This design was run with a modified .lib file in place of the original IHP SG13G2 PDK's. Gate delays, capacitances and power were changed (see the excerpt below), so these are not the results of the original IHP SG13G2. The PDK's .lef, .gds and wire RC files are unchanged.

`src/rtl/lc2k_multicycle_control.sv`:
```
// Multicycle control FSM for the LC2K CPU: sequences fetch/decode/execute/memory/writeback,
// drives every datapath control line, counts retired instructions and latches a sticky halt flag.
module lc2k_multicycle_control #(
   parameter int COUNT_WIDTH = 32
) (
   input  logic                   clk,
   input  logic                   reset,
   input  logic [2:0]             opcode,
   input  logic                   alu_eq,
   input  logic                   mem_ready,
   output logic                   mem_req,
   output logic                   mem_we,
   output logic                   mem_addr_sel,
   output logic                   ir_load,
   output logic                   pc_load,
   output logic [1:0]             pc_src,
   output logic [1:0]             alu_op,
   output logic                   alu_src_b,
   output logic                   reg_write,
   output logic                   CONTROL_WRITE_REG,
   output logic [1:0]             wb_src,
   output logic                   halted,
   output logic [COUNT_WIDTH-1:0] instr_count,
   output logic [3:0]             state_out
);

   typedef enum logic [3:0] {
      S_FETCH  = 4'd0,
      S_DECODE = 4'd1,
      S_EXEC   = 4'd2,
      S_WB_R   = 4'd3,
      S_ADDR   = 4'd4,
      S_MEM_RD = 4'd5,
      S_WB_M   = 4'd6,
      S_MEM_WR = 4'd7,
      S_BRANCH = 4'd8,
      S_JALR   = 4'd9,
      S_HALT   = 4'd10
   } state_t;

   localparam logic [2:0] OP_ADD  = 3'd0;
   localparam logic [2:0] OP_NOR  = 3'd1;
   localparam logic [2:0] OP_LW   = 3'd2;
   localparam logic [2:0] OP_SW   = 3'd3;
   localparam logic [2:0] OP_BEQ  = 3'd4;
   localparam logic [2:0] OP_JALR = 3'd5;
   localparam logic [2:0] OP_HALT = 3'd6;

   state_t                 state_q, state_d;
   logic [COUNT_WIDTH-1:0] count_q;
   logic                   halted_q;
   logic                   retire;

   // NOTE: sequential state uses <= so every register samples pre-edge values.
   always_ff @(posedge clk) begin
      if (reset) begin
         state_q  <= S_FETCH;
         count_q  <= '0;
         halted_q <= 1'b0;
      end else begin
         state_q <= state_d;
         if (retire) count_q <= count_q + COUNT_WIDTH'(1'b1);
         if (state_d == S_HALT) halted_q <= 1'b1;
      end
   end

   // NOTE: every output gets a default first, so no latch can be inferred.
   always_comb begin
      state_d           = state_q;
      retire            = 1'b0;
      mem_req           = 1'b0;
      mem_we            = 1'b0;
      mem_addr_sel      = 1'b0;
      ir_load           = 1'b0;
      pc_load           = 1'b0;
      pc_src            = 2'd0;
      alu_op            = 2'd0;
      alu_src_b         = 1'b0;
      reg_write         = 1'b0;
      CONTROL_WRITE_REG = 1'b0;
      wb_src            = 2'd0;

      case (state_q)
         S_FETCH: begin
            mem_req = 1'b1;
            ir_load = mem_ready;
            if (mem_ready) state_d = S_DECODE;
         end
         S_DECODE: begin
            pc_load = 1'b1;
            case (opcode)
               OP_ADD, OP_NOR: state_d = S_EXEC;
               OP_LW, OP_SW:   state_d = S_ADDR;
               OP_BEQ:         state_d = S_BRANCH;
               OP_JALR:        state_d = S_JALR;
               OP_HALT: begin
                  state_d = S_HALT;
                  retire  = 1'b1;
               end
               default: begin
                  state_d = S_FETCH;
                  retire  = 1'b1;
               end
            endcase
         end
         S_EXEC: begin
            alu_op  = (opcode == OP_NOR) ? 2'd1 : 2'd0;
            state_d = S_WB_R;
         end
         S_WB_R: begin
            reg_write         = 1'b1;
            CONTROL_WRITE_REG = 1'b1;
            state_d           = S_FETCH;
            retire            = 1'b1;
         end
         S_ADDR: begin
            alu_src_b = 1'b1;
            state_d   = (opcode == OP_LW) ? S_MEM_RD : S_MEM_WR;
         end
         S_MEM_RD: begin
            mem_req      = 1'b1;
            mem_addr_sel = 1'b1;
            alu_src_b    = 1'b1;
            if (mem_ready) state_d = S_WB_M;
         end
         S_WB_M: begin
            reg_write = 1'b1;
            wb_src    = 2'd1;
            state_d   = S_FETCH;
            retire    = 1'b1;
         end
         S_MEM_WR: begin
            mem_req      = 1'b1;
            mem_we       = 1'b1;
            mem_addr_sel = 1'b1;
            alu_src_b    = 1'b1;
            if (mem_ready) begin
               state_d = S_FETCH;
               retire  = 1'b1;
            end
         end
         S_BRANCH: begin
            alu_op  = 2'd2;
            pc_load = alu_eq;
            pc_src  = 2'd1;
            state_d = S_FETCH;
            retire  = 1'b1;
         end
         S_JALR: begin
            // Link value is the PC already incremented in DECODE; regA is read before the edge.
            reg_write = 1'b1;
            wb_src    = 2'd2;
            pc_load   = 1'b1;
            pc_src    = 2'd2;
            state_d   = S_FETCH;
            retire    = 1'b1;
         end
         S_HALT:  state_d = S_HALT;
         default: state_d = S_FETCH;
      endcase

      if (reset) begin
         mem_req           = 1'b0;
         mem_we            = 1'b0;
         mem_addr_sel      = 1'b0;
         ir_load           = 1'b0;
         pc_load           = 1'b0;
         pc_src            = 2'd0;
         alu_op            = 2'd0;
         alu_src_b         = 1'b0;
         reg_write         = 1'b0;
         CONTROL_WRITE_REG = 1'b0;
         wb_src            = 2'd0;
      end
   end

   assign halted      = halted_q;
   assign instr_count = count_q;
   assign state_out   = state_q;

endmodule

```
`config.mk`:
```
export PLATFORM = ihp-sg13g2
export DESIGN_NAME = lc2k_multicycle_control
export DESIGN_NICKNAME = d
export VERILOG_FILES = /design/src/rtl/lc2k_multicycle_control.sv
export SDC_FILE = /design/constraint.sdc
export NUM_CORES = 1
export LEC_CHECK = 0
export ABC_AREA = 1
export BUFFER_PORTS_ARGS = -buffer_cell sg13g2_buf_1
export CAP_MARGIN = 0
export CORE_UTILIZATION = 35
export DETAILED_ROUTE_END_ITERATION = 6
export GPL_TIMING_DRIVEN = 0
export LIB_FILES = /design/modified/sg13g2_stdcell_typ_1p20V_25C.lib
export PLACE_DENSITY = 0.54
export SLEW_MARGIN = 30
export SYNTH_ARGS = -nofsm -noshare
export SYNTH_HDL_FRONTEND = slang
export SYNTH_SLANG_ARGS = --single-unit
```
`constraint.sdc`:
```
create_clock -name clk -period 1.49 [get_ports clk]
set_input_delay 0.2235 -clock clk [delete_from_list [all_inputs] [get_ports clk]]
set_output_delay 0.2235 -clock clk [all_outputs]
set_load 0.01 [all_outputs]
```
`ihp-sg13g2_excerpts/config.mk`:
```
# Some lines of ihp-sg13g2/config.mk
# A value set with ?= is a default, which the design's own settings replace.
export DONT_USE_CELLS += \
sg13g2_lgcp_1 \
sg13g2_sighold \
sg13g2_slgcp_1 \
sg13g2_dfrbp_2
export IO_PLACER_V ?= Metal2
export IO_PLACER_H ?= Metal3
export MIN_ROUTING_LAYER    ?= Metal2
export MAX_ROUTING_LAYER    ?= Metal5
```
`ihp-sg13g2_excerpts/tech.lef`:
```
# Some lines of ihp-sg13g2/lef/sg13g2_tech.lef
LAYER Metal2
  TYPE ROUTING ;
  DIRECTION VERTICAL ;
  PITCH 0.48 ;
  WIDTH 0.20 ;
END Metal2
LAYER Metal3
  TYPE ROUTING ;
  DIRECTION HORIZONTAL ;
  PITCH 0.42 ;
  WIDTH 0.20 ;
END Metal3
LAYER Metal4
  TYPE ROUTING ;
  DIRECTION VERTICAL ;
  PITCH 0.48 ;
  WIDTH 0.20 ;
END Metal4
LAYER Metal5
  TYPE ROUTING ;
  DIRECTION HORIZONTAL ;
  PITCH 0.42 ;
  WIDTH 0.20 ;
END Metal5
# Some lines of ihp-sg13g2/lef/sg13g2_stdcell.lef
SITE CoreSite
  CLASS CORE ;
  SIZE 0.48 BY 3.78 ;
END CoreSite
```
`ihp-sg13g2_excerpts/setRC.tcl`:
```
# Some lines of ihp-sg13g2/setRC.tcl
# kohm/um and pF/um, for estimates until the routed wires are extracted.
set_layer_rc -layer Metal2 -resistance 2.53519E-03 -capacitance 1.69121E-04
set_layer_rc -layer Metal3 -resistance 1.54329E-03 -capacitance 1.82832E-04
set_layer_rc -layer Metal4 -resistance 6.31424E-04 -capacitance 1.66454E-04
set_layer_rc -layer Metal5 -resistance 6.84051E-04 -capacitance 8.57431E-05
set_wire_rc -signal -resistance 2.07259E-03 -capacitance 1.73072E-04
set_wire_rc -clock -resistance 2.48603E-03 -capacitance 1.44812E-04
```
`ihp-sg13g2_excerpts/modified/cells.lib`:
```
/* modified .lib: these are not the original PDK's values */
/* An excerpt, not the whole library; the values are the modified ones that the flow read. Cells:
   for some kinds of gate, the type with the most instances after synthesis of run 1. It also covers
   part of the worst setup path after layout of run 1. Some of that path's arcs have their delay
   table, with only the index points near the path's slews and loads. Further tables are examples,
   with their first few index points only. Other cells, attributes and tables are omitted. */
/* /design/modified/sg13g2_stdcell_typ_1p20V_25C.lib (modified) */
library (sg13g2_stdcell_typ_1p20V_25C) {
  delay_model : table_lookup;
  capacitive_load_unit (1,pf);
  leakage_power_unit : "1pW";
  time_unit : "1ns";
  voltage_unit : "1V";
  nom_voltage : 1.2;
  power_lut_template (POWER_7x7ds1) {
    variable_1 : input_transition_time;
    variable_2 : total_output_net_capacitance;
  }
  lu_table_template (TIMING_DELAY_7x7ds1) {
    variable_1 : input_net_transition;
    variable_2 : total_output_net_capacitance;
  }
  power_lut_template (passive_POWER_7x1ds1) {
    variable_1 : input_transition_time;
  }
  cell (sg13g2_a21oi_1) {
    area : 9.072;
    cell_leakage_power : 117.911;
    pin (Y) {
      direction : "output";
      function : "!((A1*A2)+B1)";
      timing () {
        related_pin : "A1";
        timing_sense : negative_unate;
        timing_type : combinational;
        cell_rise (TIMING_DELAY_7x7ds1) {
          index_1 ("0.0186, 0.0966, 0.174");
          index_2 ("0.001, 0.0234, 0.039");
          values ( \
            "0.0473793, 0.18049, 0.271423", \
            "0.0733743, 0.213274, 0.304635", \
            "0.087604, 0.240837, 0.333361" \
          );
        }
      }
    }
    pin (A1) {
      direction : "input";
      capacitance : 0.00310434;
    }
    pin (A2) {
      direction : "input";
      capacitance : 0.00314097;
    }
    pin (B1) {
      direction : "input";
      capacitance : 0.00296464;
    }
  }
  cell (sg13g2_and2_1) {
    area : 9.072;
    cell_leakage_power : 96.327;
    pin (X) {
      direction : "output";
      function : "(A*B)";
      timing () {
        related_pin : "A";
        timing_sense : positive_unate;
        timing_type : combinational;
        cell_rise (TIMING_DELAY_7x7ds1) {
          index_1 ("0.0186, 0.0966, 0.174");
          index_2 ("0.001, 0.0234, 0.039");
          values ( \
            "0.0583418, 0.118872, 0.157331", \
            "0.0866687, 0.148056, 0.186447", \
            "0.105258, 0.167372, 0.205962" \
          );
        }
      }
    }
    pin (A) {
      direction : "input";
      capacitance : 0.00256799;
    }
    pin (B) {
      direction : "input";
      capacitance : 0.00256148;
    }
  }
  cell (sg13g2_buf_1) {
    area : 7.2576;
    cell_leakage_power : 130.174;
    pin (X) {
      direction : "output";
      function : "A";
      timing () {
        related_pin : "A";
        timing_sense : positive_unate;
        timing_type : combinational;
        cell_rise (TIMING_DELAY_7x7ds1) {
          index_1 ("0.0186, 0.0966");
          index_2 ("0.001, 0.0234");
          values ( \
            "0.05318, 0.123387", \
            "0.0887825, 0.159674" \
          );
        }
      }
    }
    pin (A) {
      direction : "input";
      capacitance : 0.00242183;
    }
  }
  cell (sg13g2_dfrbpq_1) {
    area : 48.9888;
    cell_leakage_power : 423.728;
    pin (Q) {
      direction : "output";
      function : "IQ";
      timing () {
        related_pin : "CLK";
        timing_sense : non_unate;
        timing_type : rising_edge;
        cell_fall (TIMING_DELAY_7x7ds1) {
          index_1 ("0.0186, 0.0966");
          index_2 ("0.0234, 0.039");
          values ( \
            "0.179841, 0.209609", \
            "0.212294, 0.242179" \
          );
        }
      }
    }
    pin (CLK) {
      direction : "input";
      capacitance : 0.0034344;
      internal_power () {
        rise_power (passive_POWER_7x1ds1) {
          index_1 ("0.0186, 0.0966, 0.174");
          values ( \
            "0.00850604, 0.00820859, 0.00822891" \
          );
        }
      }
    }
    pin (D) {
      direction : "input";
      capacitance : 0.00176033;
    }
    pin (RESET_B) {
      direction : "input";
      capacitance : 0.00630746;
    }
    ff (IQ,IQN) {
      clear : "RESET_B'";
      clocked_on : "CLK";
      next_state : "D";
    }
  }
  cell (sg13g2_inv_1) {
    area : 5.4432;
    cell_leakage_power : 47.8824;
    pin (Y) {
      direction : "output";
      function : "!(A)";
      timing () {
        related_pin : "A";
        timing_sense : negative_unate;
        timing_type : combinational;
        cell_rise (TIMING_DELAY_7x7ds1) {
          index_1 ("0.0186, 0.0966, 0.174");
          index_2 ("0.001, 0.0234, 0.039");
          values ( \
            "0.0156292, 0.0645216, 0.0973841", \
            "0.0302734, 0.096808, 0.13098", \
            "0.0375891, 0.122383, 0.16054" \
          );
        }
      }
      internal_power () {
        related_pin : "A";
        rise_power (POWER_7x7ds1) {
          index_1 ("0.0186, 0.0966");
          index_2 ("0.001, 0.0234, 0.039");
          values ( \
            "0.00136653, 0.00175728, 0.0017519", \
            "0.00136613, 0.00153977, 0.00160876" \
          );
        }
      }
    }
    pin (A) {
      direction : "input";
      capacitance : 0.00318287;
    }
  }
  cell (sg13g2_nand2_1) {
    area : 7.2576;
    cell_leakage_power : 110.494;
    pin (Y) {
      direction : "output";
      function : "!(A*B)";
    }
    pin (A) {
      direction : "input";
      capacitance : 0.00323224;
    }
    pin (B) {
      direction : "input";
      capacitance : 0.00333549;
    }
  }
  cell (sg13g2_nand2_2) {
    area : 10.8864;
    pin (Y) {
      direction : "output";
      function : "!(A*B)";
      timing () {
        related_pin : "B";
        timing_sense : negative_unate;
        timing_type : combinational;
        cell_fall (TIMING_DELAY_7x7ds1) {
          index_1 ("0.0186, 0.0966, 0.174");
          index_2 ("0.001, 0.0468");
          values ( \
            "0.0301858, 0.119867", \
            "0.0516199, 0.153138", \
            "0.0636537, 0.181533" \
          );
        }
      }
    }
    pin (A) {
      direction : "input";
      capacitance : 0.00626261;
    }
    pin (B) {
      direction : "input";
      capacitance : 0.00639871;
    }
  }
  cell (sg13g2_nand3_1) {
    area : 9.072;
    pin (Y) {
      direction : "output";
      function : "!(A*B*C)";
      timing () {
        related_pin : "A";
        timing_sense : negative_unate;
        timing_type : combinational;
        cell_fall (TIMING_DELAY_7x7ds1) {
          index_1 ("0.0186, 0.0966, 0.174, 0.3294");
          index_2 ("0.001, 0.0234");
          values ( \
            "0.0395366, 0.162219", \
            "0.0624785, 0.195373", \
            "0.0770699, 0.227096", \
            "0.0973314, 0.280086" \
          );
        }
      }
    }
    pin (A) {
      direction : "input";
      capacitance : 0.00322534;
    }
    pin (B) {
      direction : "input";
      capacitance : 0.00337063;
    }
    pin (C) {
      direction : "input";
      capacitance : 0.00333667;
    }
  }
  cell (sg13g2_nor2_1) {
    area : 7.2576;
    cell_leakage_power : 106.971;
    pin (Y) {
      direction : "output";
      function : "!(A+B)";
      internal_power () {
        related_pin : "B";
        rise_power (POWER_7x7ds1) {
          index_1 ("0.0186, 0.0966");
          index_2 ("0.001, 0.0234, 0.039");
          values ( \
            "0.00225438, 0.00267604, 0.00267857", \
            "0.00217019, 0.00242041, 0.00245625" \
          );
        }
      }
    }
    pin (A) {
      direction : "input";
      capacitance : 0.00392248;
    }
    pin (B) {
      direction : "input";
      capacitance : 0.00376559;
    }
  }
  cell (sg13g2_nor3_1) {
    area : 9.072;
    pin (Y) {
      direction : "output";
      function : "!(A+B+C)";
      timing () {
        related_pin : "C";
        timing_sense : negative_unate;
        timing_type : combinational;
        cell_rise (TIMING_DELAY_7x7ds1) {
          index_1 ("0.0186, 0.0966, 0.174");
          index_2 ("0.001, 0.0234");
          values ( \
            "0.0390287, 0.181691", \
            "0.0567489, 0.202577", \
            "0.0684424, 0.224109" \
          );
        }
      }
    }
    pin (A) {
      direction : "input";
      capacitance : 0.00388416;
    }
    pin (B) {
      direction : "input";
      capacitance : 0.00389872;
    }
    pin (C) {
      direction : "input";
      capacitance : 0.0037394;
    }
  }
  cell (sg13g2_nor3_2) {
    area : 16.3296;
    pin (Y) {
      direction : "output";
      function : "!(A+B+C)";
      timing () {
        related_pin : "A";
        timing_sense : negative_unate;
        timing_type : combinational;
        cell_fall (TIMING_DELAY_7x7ds1) {
          index_1 ("0.0186, 0.0966");
          index_2 ("0.0468, 0.078");
          values ( \
            "0.0575631, 0.0824566", \
            "0.0910731, 0.117492" \
          );
        }
      }
      timing () {
        related_pin : "C";
        timing_sense : negative_unate;
        timing_type : combinational;
        cell_rise (TIMING_DELAY_7x7ds1) {
          index_1 ("0.0186, 0.0966");
          index_2 ("0.001, 0.0468, 0.078");
          values ( \
            "0.0328715, 0.180003, 0.277439", \
            "0.0493645, 0.200816, 0.29876" \
          );
        }
      }
    }
    pin (A) {
      direction : "input";
      capacitance : 0.00743;
    }
    pin (B) {
      direction : "input";
      capacitance : 0.00741982;
    }
    pin (C) {
      direction : "input";
      capacitance : 0.00718769;
    }
  }
  cell (sg13g2_o21ai_1) {
    area : 9.072;
    cell_leakage_power : 107.644;
    pin (Y) {
      direction : "output";
      function : "!((A1+A2)*B1)";
      timing () {
        related_pin : "A1";
        timing_sense : negative_unate;
        timing_type : combinational;
        cell_rise (TIMING_DELAY_7x7ds1) {
          index_1 ("0.0186, 0.0966");
          index_2 ("0.001, 0.0234");
          values ( \
            "0.0741941, 0.248226", \
            "0.105837, 0.284196" \
          );
        }
      }
    }
    pin (A1) {
      direction : "input";
      capacitance : 0.00482132;
    }
    pin (A2) {
      direction : "input";
      capacitance : 0.00477706;
    }
    pin (B1) {
      direction : "input";
      capacitance : 0.00458977;
    }
  }
  cell (sg13g2_tiehi) {
    area : 7.2576;
    cell_leakage_power : 49.3562;
    pin (L_HI) {
      direction : "output";
      function : "1";
    }
  }
  cell (sg13g2_xnor2_1) {
    area : 14.5152;
    cell_leakage_power : 175.29;
    pin (Y) {
      direction : "output";
      function : "!(A^B)";
      timing () {
        related_pin : "A";
        timing_sense : non_unate;
        timing_type : combinational;
        cell_rise (TIMING_DELAY_7x7ds1) {
          index_1 ("0.0186, 0.0966");
          index_2 ("0.001, 0.0234, 0.039");
          values ( \
            "0.0500444, 0.171502, 0.254239", \
            "0.0753828, 0.201096, 0.284169" \
          );
        }
      }
    }
    pin (A) {
      direction : "input";
      capacitance : 0.00837647;
    }
    pin (B) {
      direction : "input";
      capacitance : 0.00758158;
    }
  }
}
```
The following results are with the modified .lib, not the original.
== Word level (Yosys, flattened, before mapping) ==
Index checks and enable logic that the tools add are counted.

* Bits in registers: 37
* Logic and storage cells: 64
* Output and inout port bits: 51

* Equality and inequality tests: 17
* Reduce and logical (&&, ||, !) cells: 11
* Multiplexer cells: 32
* Add/sub/neg operators: 1

{| class="wikitable"
|+ Operators with widths
! cell !! number
|-
| $add 32x1->32 const B || 1
|-
| $pmux 4 s7 || 1
|-
| $pmux 4 s5 || 1
|-
| $mux 1 || 18
|-
| $eq 4x3->1 const B || 4
|-
| $eq 4x4->1 const B || 4
|-
| $mux 4 || 3
|-
| $pmux 2 s2 || 3
|-
| $eq 3x3->1 const B || 3
|-
| $reduce_or 3->1 || 3
|-
| $eq 4x2->1 const B || 2
|-
| $mux 2 || 4
|-
| $reduce_or 2->1 || 4
|-
| $eq 3x2->1 const B || 2
|-
| $reduce_or 6->1 || 1
|-
| $eq 4x1->1 const B || 1
|-
| $logic_not 4->1 || 1
|-
| $reduce_or 4->1 || 1
|-
| $eq 3x1->1 const B || 1
|-
| $logic_not 3->1 || 1
|-
| $pmux 1 s3 || 1
|-
| $pmux 1 s2 || 1
|}

== Logic depth before layout (Yosys ltp) ==
Gate-level depths: netlist of run 1.

* Word-level depth: 5
* Gate-level depth with buffers: 15
* Gate-level depth less buffers: 15

== Worst setup path before layout of run 1 ==
OpenSTA, ideal clock, no wires.

* Path kind: flip-flop to flip-flop
* Start point: register state_q[1] (netlist: state_out[1])
* End point: register count_q[25] (netlist: instr_count[25])
* Stages on the path, launching flop included: 13
* Data arrival time: 1,150 ps
* Path slack: 232 ps
* Required time: 1,382 ps
* Path through: dfrbpq_1 -> nand2_2 -> nor2_2 -> nand2_1 -> nand2_1 -> nor3_2 -> nor3_2 -> nand3_1 -> nor3_2 -> nand3_1 -> nor2_2 -> nor2_1 -> nor3_1

* Word-level cells in the longest chain between the ends: 3

{| class="wikitable"
|+ Ends and longest elaborated chain
! element !! line !! source
|-
| start: declaration || 49 || <nowiki>state_t state_q, state_d;</nowiki>
|-
| start signal: assignment || 61 || <nowiki>state_q <= state_d;</nowiki>
|-
| $eq 4x4->1 (tied with other cells) || 83 || <nowiki>case (state_q)</nowiki>
|-
| $reduce_or 4->1 (no source line) || - ||
|-
| $pmux 1 s3 (*) || 83 ||
|-
| end signal: assignment || 62 || <nowiki>if (retire) count_q <= count_q + COUNT_WIDTH'(1'b1);</nowiki>
|-
| end: declaration || 50 || <nowiki>logic [COUNT_WIDTH-1:0] count_q;</nowiki>
|}

Every way passes the cells marked *; elsewhere a longest branch is shown, timed or not.
A chain may end at the register's enable or synchronous reset.

== Worst setup path after layout of run 1 ==
* Start point: register state_q[3] (netlist: state_out[3])
* End point: register count_q[25] (netlist: instr_count[25])

The elaborated chain is that of the path after synthesis.

== Cells and area after synthesis of run 1, for the excerpt's cell types ==
{| class="wikitable"
|+ Instances and area
! library cell !! number !! area (sq um)
|-
| nor2_1 || 68 || 493.5
|-
| nor3_1 || 39 || 353.8
|-
| inv_1 || 38 || 206.8
|-
| dfrbpq_1 || 37 || 1,812.6
|-
| nand2_1 || 21 || 152.4
|-
| nand3_1 || 9 || 81.6
|-
| nand2_2 || 6 || 65.3
|-
| a21oi_1 || 6 || 54.4
|-
| buf_1 || 6 || 43.5
|-
| nor3_2 || 5 || 81.6
|-
| and2_1 || 3 || 27.2
|-
| o21ai_1 || 2 || 18.1
|-
| xnor2_1 || 1 || 14.5
|-
| tiehi || 1 || 7.3
|-
| other types (11) || 38 || 384.6
|-
| all cells || 280 || 3,797.5
|}

== Cell delays on the worst setup path of the routed design of run 1 ==
Loads are pin plus wire capacitance. Wire resistance can move a delay away from a plain table lookup.

* Path kind: flip-flop to flip-flop
* Clock arrival at the launching flip-flop: 0.2542 ns

{| class="wikitable"
|+ Arcs
! library cell !! pins !! edges !! wire delay to the input (ns) !! input transition (ns) !! fanout !! output load (pF) !! arc delay (ns) !! output arrival (ns)
|-
| dfrbpq_1 || CLK -> Q || rise -> fall || 0.0000 || 0.0512 || 6 || 0.0327 || 0.2108 || 0.4650
|-
| nor2_2 || B -> Y || fall -> rise || 0.0004 || 0.0908 || 4 || 0.0236 || 0.0930 || 0.5584
|-
| nand2_2 || B -> Y || rise -> fall || 0.0001 || 0.0829 || 3 || 0.0196 || 0.0882 || 0.6467
|-
| nor3_2 || C -> Y || fall -> rise || 0.0003 || 0.0677 || 1 || 0.0130 || 0.0824 || 0.7294
|-
| nor3_2 || A -> Y || rise -> fall || 0.0002 || 0.0838 || 7 || 0.0487 || 0.0864 || 0.8159
|-
| nor3_2 || B -> Y || fall -> rise || 0.0012 || 0.0679 || 3 || 0.0142 || 0.0993 || 0.9164
|-
| nand3_1 || A -> Y || rise -> fall || 0.0002 || 0.0917 || 2 || 0.0118 || 0.1248 || 1.0414
|-
| nor3_2 || B -> Y || fall -> rise || 0.0001 || 0.1117 || 5 || 0.0200 || 0.1276 || 1.1691
|-
| nand3_1 || A -> Y || rise -> fall || 0.0001 || 0.1135 || 4 || 0.0224 || 0.1958 || 1.3650
|-
| nor2_2 || B -> Y || fall -> rise || 0.0003 || 0.1889 || 2 || 0.0090 || 0.0712 || 1.4364
|-
| nor2_1 || B -> Y || rise -> fall || 0.0001 || 0.0570 || 1 || 0.0041 || 0.0293 || 1.4658
|-
| nor3_1 || C -> Y || fall -> rise || 0.0000 || 0.0255 || 1 || 0.0020 || 0.0473 || 1.5131
|}

* Data arrival time: 1.5131 ns
* Required time: 1.6353 ns
* Path slack: 0.1222 ns

The following results are with the modified .lib, not the original.
==> metrics.md, run 1 <==
| Metric | Value |
|---|---|
| Outcome | complete, no violations |
| Simple-gate share of the synthesized area | a little over two fifths |
| DR WL Metal4 | 107 um |
| Worst path required time | 1640 ps |
| Placed Area | 4490 um^2 |
| Synth top area share | 47.7% |
| Distinct cells, synth | 25 |
| R2R setup slack | between 100 and 150 ps |
| Critical Path AT | 1510 ps |
| Detail Placement HPWL | 6260 um |
| Initial antenna violation count | 0 |
| WL Metal2 | 4100 um |
| Via count | 1,971 |
| # Max-Cap Violations | 0 |
| First-pass GRT wire length | between 10,000 and 15,000 um |
| Logic pwr share | a little under a tenth |
| Largest net degree at the start of global routing | 9 |
| Skew-Pair Late Insertion Delay | 250 ps |
| Final wirelength | 7670 um |
| GRT Resource Usage Total | 5.66% |
| Number of port buffers | 56 |
| Worst clock skew | 6.99 ps |
| CTS H-tree depth | 3 |
| Final nets | 402 |
| Setup TNS | 0 ps |
| Root Driver | buf_4 |
| Sequential area share after synthesis | ~48% |
| Max-fanout violation count | 0 |
| Crit Path Class | reg2reg |
| Xor-xnor portion of the synthesized cell area | less than 1% |
| Hold endpoint | instr_count[9] |
| Final setup fails | 0 |
| RSZ-0062 raised after global routing | no |
| Mean routed wirelength per cell | 19.4 um |
| Pleak | 324 nW |
| Mapped cell area | 3800 um^2 |
| Slew headroom | 90.6% |
| Pwr/cell area | 363 nW/um^2 |
| Max Root-Sink Buffers | 2 |
| Largest family of logic cells by synthesized area | simple AND/OR/NAND/NOR gates |
| Starting DRC count in detailed routing | 151 |
| Peak supply drop | 3210 uV |
| Ant diodes | 0 |
| Cell taking the most area after synthesis | dfrbpq_1 |
| Final Wtd Congestion | about 0.52 |
| Die height | 139 um |
| Starting Density | 35.9% |
| TritonCTS clock tree | built |
| Worst hold start | reset |
| DRT Pass-1 Iters | 4 |
| Crit-path cells | nor2_2, nand2_2, nor3_2, nor3_2, nor3_2, nand3_1, nor3_2, nand3_1, nor2_2, nor2_1, nor3_1 |
| Hold Fails Final Rpt | 0 |
| Switching pwr | 0.393 mW |
| Metal3 routed WL | 3460 um |
| Flops & latches, synth | 37 |
| Placeable Area | about 11,000 um^2 |
| # rows | 27 |
| CTS sink cnt | 37 |
| Pint | 1.32 mW |
| CP Capture Type | register |
| Routed Antenna Nets | 0 |
| Share of cells above drive strength 1 | under 10% |
| Flop pwr share | between 60 and 70% |
| Die width | 139 um |
| Die area | 19,400 um^2 |
| Hold Path Class | in2reg |
| Post-Synthesis Cells | between 200 and 300 |
| Peak per-stage delay on the critical path | 210 ps |
| FF-to-FF Start | state_out[3] |
| Area Growth Syn to Fin | 24.0% |
| Critical R2R Capture | instr_count[25] |
| Final core utilization | 44.5% |
| CP max-delay cell | dfrbpq_1 |
| Finished Cell Area | ~4700 um^2 |
| Worst Reg2Reg Path Length in Cells | 11 |
| Sw Ratio | 23.0% |
| Hold buffers post-CTS | 0 |
| Hold Path Stages | 2 |
| CTS clk-pin slew, worst paths | 50 ps |
| Complex-gate fraction of the synthesized area | ~2.2% |
| Achievable Freq | 731 MHz |
| Fin crit share | around 92% |
| Grt ovf | 0 |
| Synth Warn # | 1 |
| Vias per cell | 4.98 |
| CP most frequent cell | nor3_2 |
| Ys flop type | dfrbpq_1 |
| Clock share of power | 28.5% |
| Largest cells by area after synthesis | dfrbpq_1 (48%), nor2_1 (13%), nor3_1 (9.3%), inv_1 (5.4%), nand2_1 (4.0%) |
| Most frequent cells after synthesis | nor2_1 (68), nor3_1 (39), inv_1 (38), dfrbpq_1 (37), nand2_1 (21) |
| I/O pin count | 58 |
| Most frequent cell after synthesis | nor2_1 |
| DRC Markers | 0 |
| Avg Synthesized Cell Area | 13.6 um^2 |
| Final Slew Violations | 0 |
| Pin slew with the least headroom to its limit | roughly 240 ps |
| Well-Tap Cells | 0 |
| Inserted Clock Buffers | 9 |
| Minimum clock period | 1370 ps |
| Vias in the first global route | 1,986 |
| Worst Path Max Fanout | 7 |
| Startpoint Class | register |
| Mux cell area share after synthesis | 0% |
==> worst max path at each step <==
stage | depth (start not counted) | endpoint | slack (ps) | startpoint
final | 11 | instr_count[25] | 120 | state_out[3]
after CTS | 12 | instr_count[25] | 30 | state_out[1]
after global placement | 12 | instr_count[25] | 4 | state_out[1]
after global routing | 14 | instr_count[16] | 5 | state_out[2]
after floorplan | 12 | instr_count[25] | 230 | state_out[1]
after detailed placement | 12 | instr_count[25] | 1 | state_out[1]
==> cells by family (layout without fill, tap and decap cells) <==
family | after synthesis | count (layout)
other | 1 | 37
XOR/XNOR | 1 | 1
AO/OA/AOI/OAI | 9 | 9
AND/OR/NAND/NOR | 184 | 184
flip-flops | 37 | 37
buffers and inverters | 48 | 128
==> flip-flops by register name, indices dropped and copies added (netlist names) <==
name         cells
halted           1
state_out        4
instr_count     32
==> cell usage in the layout (no fill, tap or decap), types with 2 or more instances in the layout <==
cell type	instances
a21oi_1	6
and2_1	3
buf_1	74
buf_4	9
dfrbpq_1	35
dfrbpq_2	2
inv_1	41
inv_2	3
nand2_1	21
nand2_2	6
nand2b_1	2
nand3_1	9
nand4_1	9
nor2_1	68
nor2_2	6
nor2b_1	12
nor3_1	38
nor3_2	6
o21ai_1	2
tiehi	37
==> power groups by stage <==
stage	combinational [mW]	sequential [mW]	clock (mW)
floorplan	0.107	1.08	0
global placement	0.154	1.08	0
detailed placement	0.158	1.08	0
CTS	0.158	1.06	0.510
global route	0.180	1.06	0.551
finish	0.159	1.06	0.487
==> repair_timing <==
item,4_1_cts,5_1_grt
endpoints found under the setup margin,2,6
resized for setup,0,3
pin swaps,2,4
setup buffers,1,7
==> stage by stage <==
| stage | worst slack (ps) | power [mW] | std cells | hold WS (ps) |
|---|---|---|---|---|
| detailed placement | 1.17 | 1.23 | 376 | 254 |
| finish | 122 | 1.71 | 396 | 136 |
| global placement | 4.11 | 1.23 | 372 | 251 |
| global route | 4.98 | 1.79 | 396 | 116 |
| CTS | 26.0 | 1.73 | 389 | 124 |
| floorplan | 232 | 1.18 | 316 | 261 |
==> critical path, delay by kind of cell, from the launching register on <==
kind	cells	cell delay [ps]
simple gates	11	1050
flops	1	210
==> area by class of cell <==
type	instances	area, um^2
fill	715	5870
sequential	37	1820
multi-input combinational	194	1700
timing repair buffer	68	494
tie	37	269
inverter	42	240
clock buffer	9	131
buffer	6	43.5
clock inverter	3	16.3
==> per-layer routing <==
| layer | global-route usage (%) | part of all wire, % |
|---|---|---|
| Metal2 | 14.6 | 53 |
| Metal3 | 8.72 | 45 |
| Metal4 | 0 | 1.4 |
| Metal5 | 0 | 0 |
No activity file was read; power rests on OpenSTA's default activity.
==> run 2: changes to the inputs <==
REMOVE_ABC_BUFFERS = 1   (was not set)
The following results are with the modified .lib, not the original.
==> run 2 against run 1 <==
Effect of this change: critical path depth rose by 2; non-clock buffer count down 3; worst hold slack improved by 62 ps; design area barely moved; largest power group unchanged; routed wire length fell by 2.5%; sequential power is essentially flat.
==> metrics.md, run 2 (synthesis gave the netlist of run 1 again) <==
| Metric | Value |
|---|---|
| Hold Path Class | in2reg (unchanged) |
| Vias per cell | 4.97 (was 4.98) |
| Starting Density | 35.9% (unchanged) |
| CP max-delay cell | dfrbpq_1 (unchanged) |
| Startpoint Class | register (unchanged) |
| Root Driver | buf_4 (unchanged) |
| Family with the most delay on the worst path | simple AND/OR/NAND/NOR gates (unchanged) |
| TritonCTS clock tree | built (unchanged) |
| Outcome | complete, no violations (unchanged) |
| Final core utilization | 44.5% (about the same) |
| Stages on the worst setup path | 13 (was 11) |
| DRT Pass-1 Iters | 4 (unchanged) |
| Pleak | 329 nW (was 324 nW) |
| Clock share of power | 28.8% (was 28.5%) |
| Commonest non-fill, non-tap cells in the layout | nor2_1 (68), buf_1 (67), inv_1 (40), nor3_1 (38), tiehi (37) (was buf_1 (74), nor2_1 (68), inv_1 (41), nor3_1 (38), tiehi (37)) |
| Worst Reg2Reg Path Length in Cells | 13 (was 11) |
| Die area | 19,400 um^2 (unchanged) |
| Final Wtd Congestion | 0.490 (was 0.521) |
| Peak per-stage delay on the critical path | 220 ps (was 210 ps) |
| Overall Power | 1.71 mW (about the same) |
| Share of cells above drive strength 1 | 10.4% (was 8.59%) |
| Worst path required time | 1640 ps (about the same) |
| # rows | 27 (unchanged) |
| CP most frequent cell | nor3_2 (unchanged) |
| Die height | 139 um (unchanged) |
| Final wirelength | 7480 um (was 7670 um) |
| CP Capture Type | register (unchanged) |
| Largest net degree at the start of global routing | 9 (unchanged) |
| Fin crit share | 93.4% (was 91.8%) |
| Pint | 1.32 mW (about the same) |
| Pwr/cell area | 364 nW/um^2 (was 363 nW/um^2) |
| Worst clock skew | 4.19 ps (was 6.99 ps) |
| Slew headroom | 90.8% (was 90.6%) |
| Final nets | 399 (was 402) |
| Buf/Inv on CP | 1 (was 0) |
| CTS sink cnt | 37 (unchanged) |
| Flop pwr share | 62.1% (was 62.2%) |
| Starting DRC count in detailed routing | 135 (was 151) |
| Crit Path Class | reg2reg (unchanged) |
| Number of port buffers | 57 (was 56) |
| Max Root-Sink Buffers | 2 (unchanged) |
| Skew-Pair Late Insertion Delay | 250 ps (about the same) |
| CTS clk-pin slew, worst paths | 50 ps (about the same) |
| Worst Path Max Fanout | 7 (unchanged) |
| CTS H-tree depth | 3 (unchanged) |
| Max FFs per register | 32 (unchanged) |
| Final setup fails | 0 (unchanged) |
| Ant diodes | 0 (unchanged) |
| Vias in the first global route | 1,989 (was 1,986) |
| Max-fanout violation count | 0 (unchanged) |
| Sw Ratio | 23.1% (was 23.0%) |
| Inserted Clock Buffers | 9 (unchanged) |
| Grt ovf | 0 (unchanged) |
| First-pass GRT wire length | 11,900 um (was 12,000 um) |
| Mean routed wirelength per cell | 19.0 um (was 19.4 um) |
| Die width | 139 um (unchanged) |
| Well-Tap Cells | 0 (unchanged) |
| Logic pwr share | 9.2% (was 9.3%) |
| Routed Antenna Nets | 0 (unchanged) |
| Pin slew with the least headroom to its limit | 231 ps (was 236 ps) |
| Placeable Area | 10,600 um^2 (unchanged) |
| I/O pin count | 58 (unchanged) |
| Crit-path cells | nand2_2, nor2_2, nand2_1, nand2_1, nor3_2, nor3_2, nand3_1, nor3_2, nand3_1, buf_4, nor2_2, nor2_1, nor3_1 (was nor2_2, nand2_2, nor3_2, nor3_2, nor3_2, nand3_1, nor3_2, nand3_1, nor2_2, nor2_1, nor3_1) |
| # Max-Cap Violations | 0 (unchanged) |
| Fillers | 689 (was 715) |
| Minimum clock period | 1390 ps (was 1370 ps) |
| Hold buffers post-CTS | 0 (unchanged) |
| DRC Markers | 0 (unchanged) |
| Achievable Freq | 719 MHz (was 731 MHz) |
| Worst setup slack after layout | 98.7 ps (was 122 ps) |
| Switching pwr | 0.396 mW (was 0.393 mW) |
| Hold Fails Final Rpt | 0 (unchanged) |
| GRT Resource Usage Total | 5.52% (was 5.66%) |
| Area Growth Syn to Fin | 24.0% (about the same) |
| Critical Path AT | 1540 ps (was 1510 ps) |
| Detail Placement HPWL | 6020 um (was 6260 um) |
| Setup WS pre-CTS | -143 ps (was 1.17 ps) |
| Initial antenna violation count | 0 (unchanged) |
| Via count | 1,955 (was 1,971) |
| Hold Path Stages | 3 (was 2) |
| Peak supply drop | 8240 uV (was 3210 uV) |
| Final Slew Violations | 0 (unchanged) |
| Most common cell after layout, fill and taps aside | nor2_1 (was buf_1) |
-- run 2: cell count changes in the layout (fill, tap and decap cells not counted) --
cell      delta
buf_2        +3
dfrbpq_2     +1
buf_4        +1
buf_1        -7
dfrbpq_1     -1
inv_1        -1
nand2_1      -1
inv_2        +1
nand2_2      +1
-- run 2: path summary, 6_finish.rpt --
kind                       start              end  slack (ps)
hold / removal         opcode[0]     state_out[0]         200
setup reg to reg    state_out[2]  instr_count[25]         100
setup / recovery    state_out[2]  instr_count[25]         100
hold reg to reg   instr_count[7]   instr_count[7]         260
-- run 2: final cells by class --
class | count | area (um^2) | area share (%)
Inverter | 42 | 241 | 5.13
Tie cell | 37 | 269 | 5.70
Sequential cell | 37 | 1820 | 38.6
Clock buffer | 9 | 131 | 2.77
Multi-Input combinational cell | 194 | 1710 | 36.2
Clock inverter | 3 | 16.3 | 0.347
Timing Repair Buffer | 71 | 528 | 11.2
-- run 2: routing by layer --
layer / track usage, % / routed length (um)
Metal5: 0 / 0
Metal3: 8.65 / 3320
Metal4: 0 / 104
Metal2: 14.1 / 4060
-- run 2: worst min-delay path, stage by stage --
cell	delay (ps)
buf_1	80
nand3_1	60
a21oi_1	60
-- run 2: timing repair --
action / 4_1_cts / 5_1_grt
resized for setup: 2 / 7
pin swaps: 0 / 4
endpoints found under the setup margin: 10 / 9
setup buffers: 1 / 7
hold endpoints to repair: 0 / 0
gates cloned: 0 / 0
-- run 2: metrics by stage --
| step | cell area [um^2] | hold WS [ps] | TNS [ps] | std cells |
|---|---|---|---|---|
| detailed placement | 4470 | 255 | -526 | 373 |
| finish | 4710 | 199 | 0 | 393 |
| CTS | 4630 | 187 | -3.76 | 386 |
| global placement | 4430 | 252 | -3840 | 367 |
| global route | 4710 | 174 | -25.7 | 393 |
| floorplan | 4020 | 261 | 0 | 310 |
-- run 2: power groups by stage --
| stage | combinational [mW] | clock (mW) | sequential (mW) |
|---|---|---|---|
| global route | 0.177 | 0.553 | 1.06 |
| floorplan | 0.0984 | 0 | 1.08 |
| global placement | 0.152 | 0 | 1.08 |
| detailed placement | 0.155 | 0 | 1.08 |
| CTS | 0.156 | 0.513 | 1.06 |
| finish | 0.157 | 0.493 | 1.06 |
==> run 3: changes to the inputs <==
CORE_UTILIZATION = 40   (was 35)
PLACE_DENSITY = 0.61   (was 0.54)
The following results are with the modified .lib, not the original.
==> run 3 against run 2 <==
Effect of this change: via count down 0.92%; sequential power about the same; die area down 9.4%; count of clock-buffer cells in the layout unchanged; power down 0.34%; flip-flop and latch count unchanged; register-to-register slack better by 50 ps; critical path depth down 1; cell count down 0.51%; clock power down 1%; clock skew down 1.2 ps; highest routed layer unchanged.
==> metrics.md, run 3 (synthesis gave the netlist of run 1 again) <==
| Metric | Value |
|---|---|
| Overall Power | 1.71 mW (about the same) |
| Ant diodes | 0 (unchanged) |
| RSZ-0062 raised after global routing | no |
| # rows | 25 (was 27) |
| Max-fanout violation count | 0 (unchanged) |
| DR WL Metal4 | 33 um (was 104 um) |
| Max Root-Sink Buffers | 2 (unchanged) |
| Critical R2R Capture | instr_count[25] (unchanged) |
| Inserted Clock Buffers | 9 (unchanged) |
| Metal3 routed WL | 3350 um (was 3320 um) |
| WL Metal2 | 3930 um (was 4060 um) |
| Final Slew Violations | 0 (unchanged) |
| Number of port buffers | 57 (unchanged) |
| Worst Reg2Reg Path Length in Cells | 12 (was 13) |
| Slew headroom | 91.2% (was 90.8%) |
| Starting DRC count in detailed routing | 115 (was 135) |
| Die area | 17,500 um^2 (was 19,400 um^2) |
| Pleak | 252 nW (was 329 nW) |
| Hold buffers post-CTS | 0 (unchanged) |
| Pin slew with the least headroom to its limit | 221 ps (was 231 ps) |
| CP Capture Type | register (unchanged) |
| Largest net degree at the start of global routing | 9 (unchanged) |
| Vias in the first global route | 2,001 (was 1,989) |
| Cell Count, Final, Fillers Out | 391 (was 393) |
| Hold slack | 181 ps (was 199 ps) |
| Final setup fails | 0 (unchanged) |
| Via count | 1,937 (was 1,955) |
| Detail Placement HPWL | 5920 um (was 6020 um) |
| Crit Path Class | reg2reg (unchanged) |
| TritonCTS clock tree | built (unchanged) |
| Grt ovf | 0 (unchanged) |
| Hold Path Class | in2reg (unchanged) |
| Routed Antenna Nets | 0 (unchanged) |
| Final nets | 397 (was 399) |
| Placeable Area | 9160 um^2 (was 10,600 um^2) |
| Starting Density | 41.4% (was 35.9%) |
| CP most frequent cell | nor3_2 (unchanged) |
| Setup WS pre-CTS | -14.3 ps (was -143 ps) |
| Finished Cell Area | 4680 um^2 (was 4710 um^2) |
| Achievable Freq | 746 MHz (was 719 MHz) |
| Pwr/cell area | 365 nW/um^2 (was 364 nW/um^2) |
| Hold Fails Final Rpt | 0 (unchanged) |
| FF-to-FF Start | state_out[2] (unchanged) |
| Area Growth Syn to Fin | 23.3% (was 24.0%) |
| R2R setup slack | 150 ps (was 100 ps) |
| Worst clock skew | 2.94 ps (was 4.19 ps) |
| GRT Resource Usage Total | 5.93% (was 5.52%) |
| Die width | 132 um (was 139 um) |
| Minimum clock period | 1340 ps (was 1390 ps) |
| Well-Tap Cells | 0 (unchanged) |
| Startpoint Class | register (unchanged) |
| I/O pin count | 58 (unchanged) |
| Peak per-stage delay on the critical path | 230 ps (was 220 ps) |
| Share of cells above drive strength 1 | 9.46% (was 10.4%) |
| Die height | 132 um (was 139 um) |
| Commonest non-fill, non-tap cells in the layout | nor2_1 (68), buf_1 (68), inv_1 (40), nor3_1 (38), tiehi (37) (was nor2_1 (68), buf_1 (67), inv_1 (40), nor3_1 (38), tiehi (37)) |
| Root Driver | buf_4 (unchanged) |
| Crit path to | instr_count[25] (unchanged) |
| First-pass GRT wire length | 11,700 um (was 11,900 um) |
| Skew-Pair Late Insertion Delay | 250 ps (about the same) |
| Final wirelength | 7310 um (was 7480 um) |
| # Max-Cap Violations | 0 (unchanged) |
| Vias per cell | 4.95 (was 4.97) |
| Worst Path Max Fanout | 7 (unchanged) |
| Critical Path Source | state_out[2] (unchanged) |
| DP Cell Count | 373 (unchanged) |
| Mean routed wirelength per cell | 18.7 um (was 19.0 um) |
| Stages on the worst setup path | 12 (was 13) |
| DRT Pass-1 Iters | 4 (unchanged) |
| Fin crit share | 90.0% (was 93.4%) |
| Critical Path AT | 1480 ps (was 1540 ps) |
| Peak supply drop | 3800 uV (was 8240 uV) |
| CP max-delay cell | dfrbpq_1 (unchanged) |
| Worst path required time | 1630 ps (was 1640 ps) |
| Final Wtd Congestion | 0.490 (about the same) |
| CTS clk-pin slew, worst paths | 50 ps (about the same) |
| DRC Markers | 0 (unchanged) |
| Worst setup slack after layout | 150 ps (was 98.7 ps) |
| CTS sink cnt | 37 (unchanged) |
| CTS H-tree depth | 3 (unchanged) |
| Outcome | complete, no violations (unchanged) |
| Placed Area | 4470 um^2 (unchanged) |
| Buf/Inv on CP | 0 (was 1) |
| Family with the most delay on the worst path | simple AND/OR/NAND/NOR gates (unchanged) |
| Initial antenna violation count | 0 (unchanged) |
| Max FFs per register | 32 (unchanged) |
| Crit-path cells | nand2_2, nor2_2, nand2_1, nand2_1, nor3_2, nor3_2, nand3_1, nor3_2, nand3_1, nor2_2, nor2_1, nor3_1 (was nand2_2, nor2_2, nand2_1, nand2_1, nor3_2, nor3_2, nand3_1, nor3_2, nand3_1, buf_4, nor2_2, nor2_1, nor3_1) |
[run 3: changes by cell type in the layout (fill, tap and decap cells not counted), sizes merged]
cell,change
buf,-2
[run 3: worst min path at each step]
stage / startpoint / endpoint / slack [ps] / depth (start not counted)
after CTS: opcode[0] / state_out[0] / 170 / 3
after detailed placement: instr_count[17] / instr_count[17] / 260 / 2
after floorplan: instr_count[8] / instr_count[8] / 260 / 2
after global routing: opcode[0] / state_out[0] / 170 / 3
after global placement: instr_count[31] / instr_count[31] / 250 / 2
final: opcode[0] / state_out[0] / 180 / 3
[run 3: worst reg2reg max path: stages (launching register included)]
cell and delay, ps:
dfrbpq_1 230, nand2_2 110, nor2_2 50, nand2_1 50, nand2_1 50, nor3_2 70, nor3_2 110, nand3_1 130
nor3_2 100, nand3_1 190, nor2_2 70, nor2_1 30, nor3_1 50
[run 3: metal layers]
layer   vias up  part of all wire, %  GRT usage (%)
Metal5        -                    0              0
Metal4        0                 0.45              0
Metal3       12                   46           10.0
Metal2      820                   54           14.2
Metal1     1105                    -              -
[run 3: per-stage QoR]
step                util (%)  setup TNS, ps
global placement        48.3          -3230
CTS                     50.4              0
floorplan                  -              0
global route            51.1              0
finish                  51.1              0
detailed placement      48.8          -14.3
[run 3: layout make-up]
cell class	instances	area, um^2
Clock buffer	9	131
Fill cell	594	4480
Inverter	42	241
Multi-Input combinational cell	194	1710
Sequential cell	37	1820
Timing Repair Buffer	69	503
Tie cell	37	269
Clock inverter	3	16.3
[run 3: where the power goes]
part           internal (mW)  switching, mW
sequential              1.05         0.0152
clock                  0.225          0.263
combinational         0.0431          0.113
[run 3: what timing repair did]
action / CTS / global route
setup endpoints to repair: 1 / 6
setup buffers: 0 / 6
cloned: 0 / 0
pin swaps: 0 / 5
gates resized for setup: 1 / 5
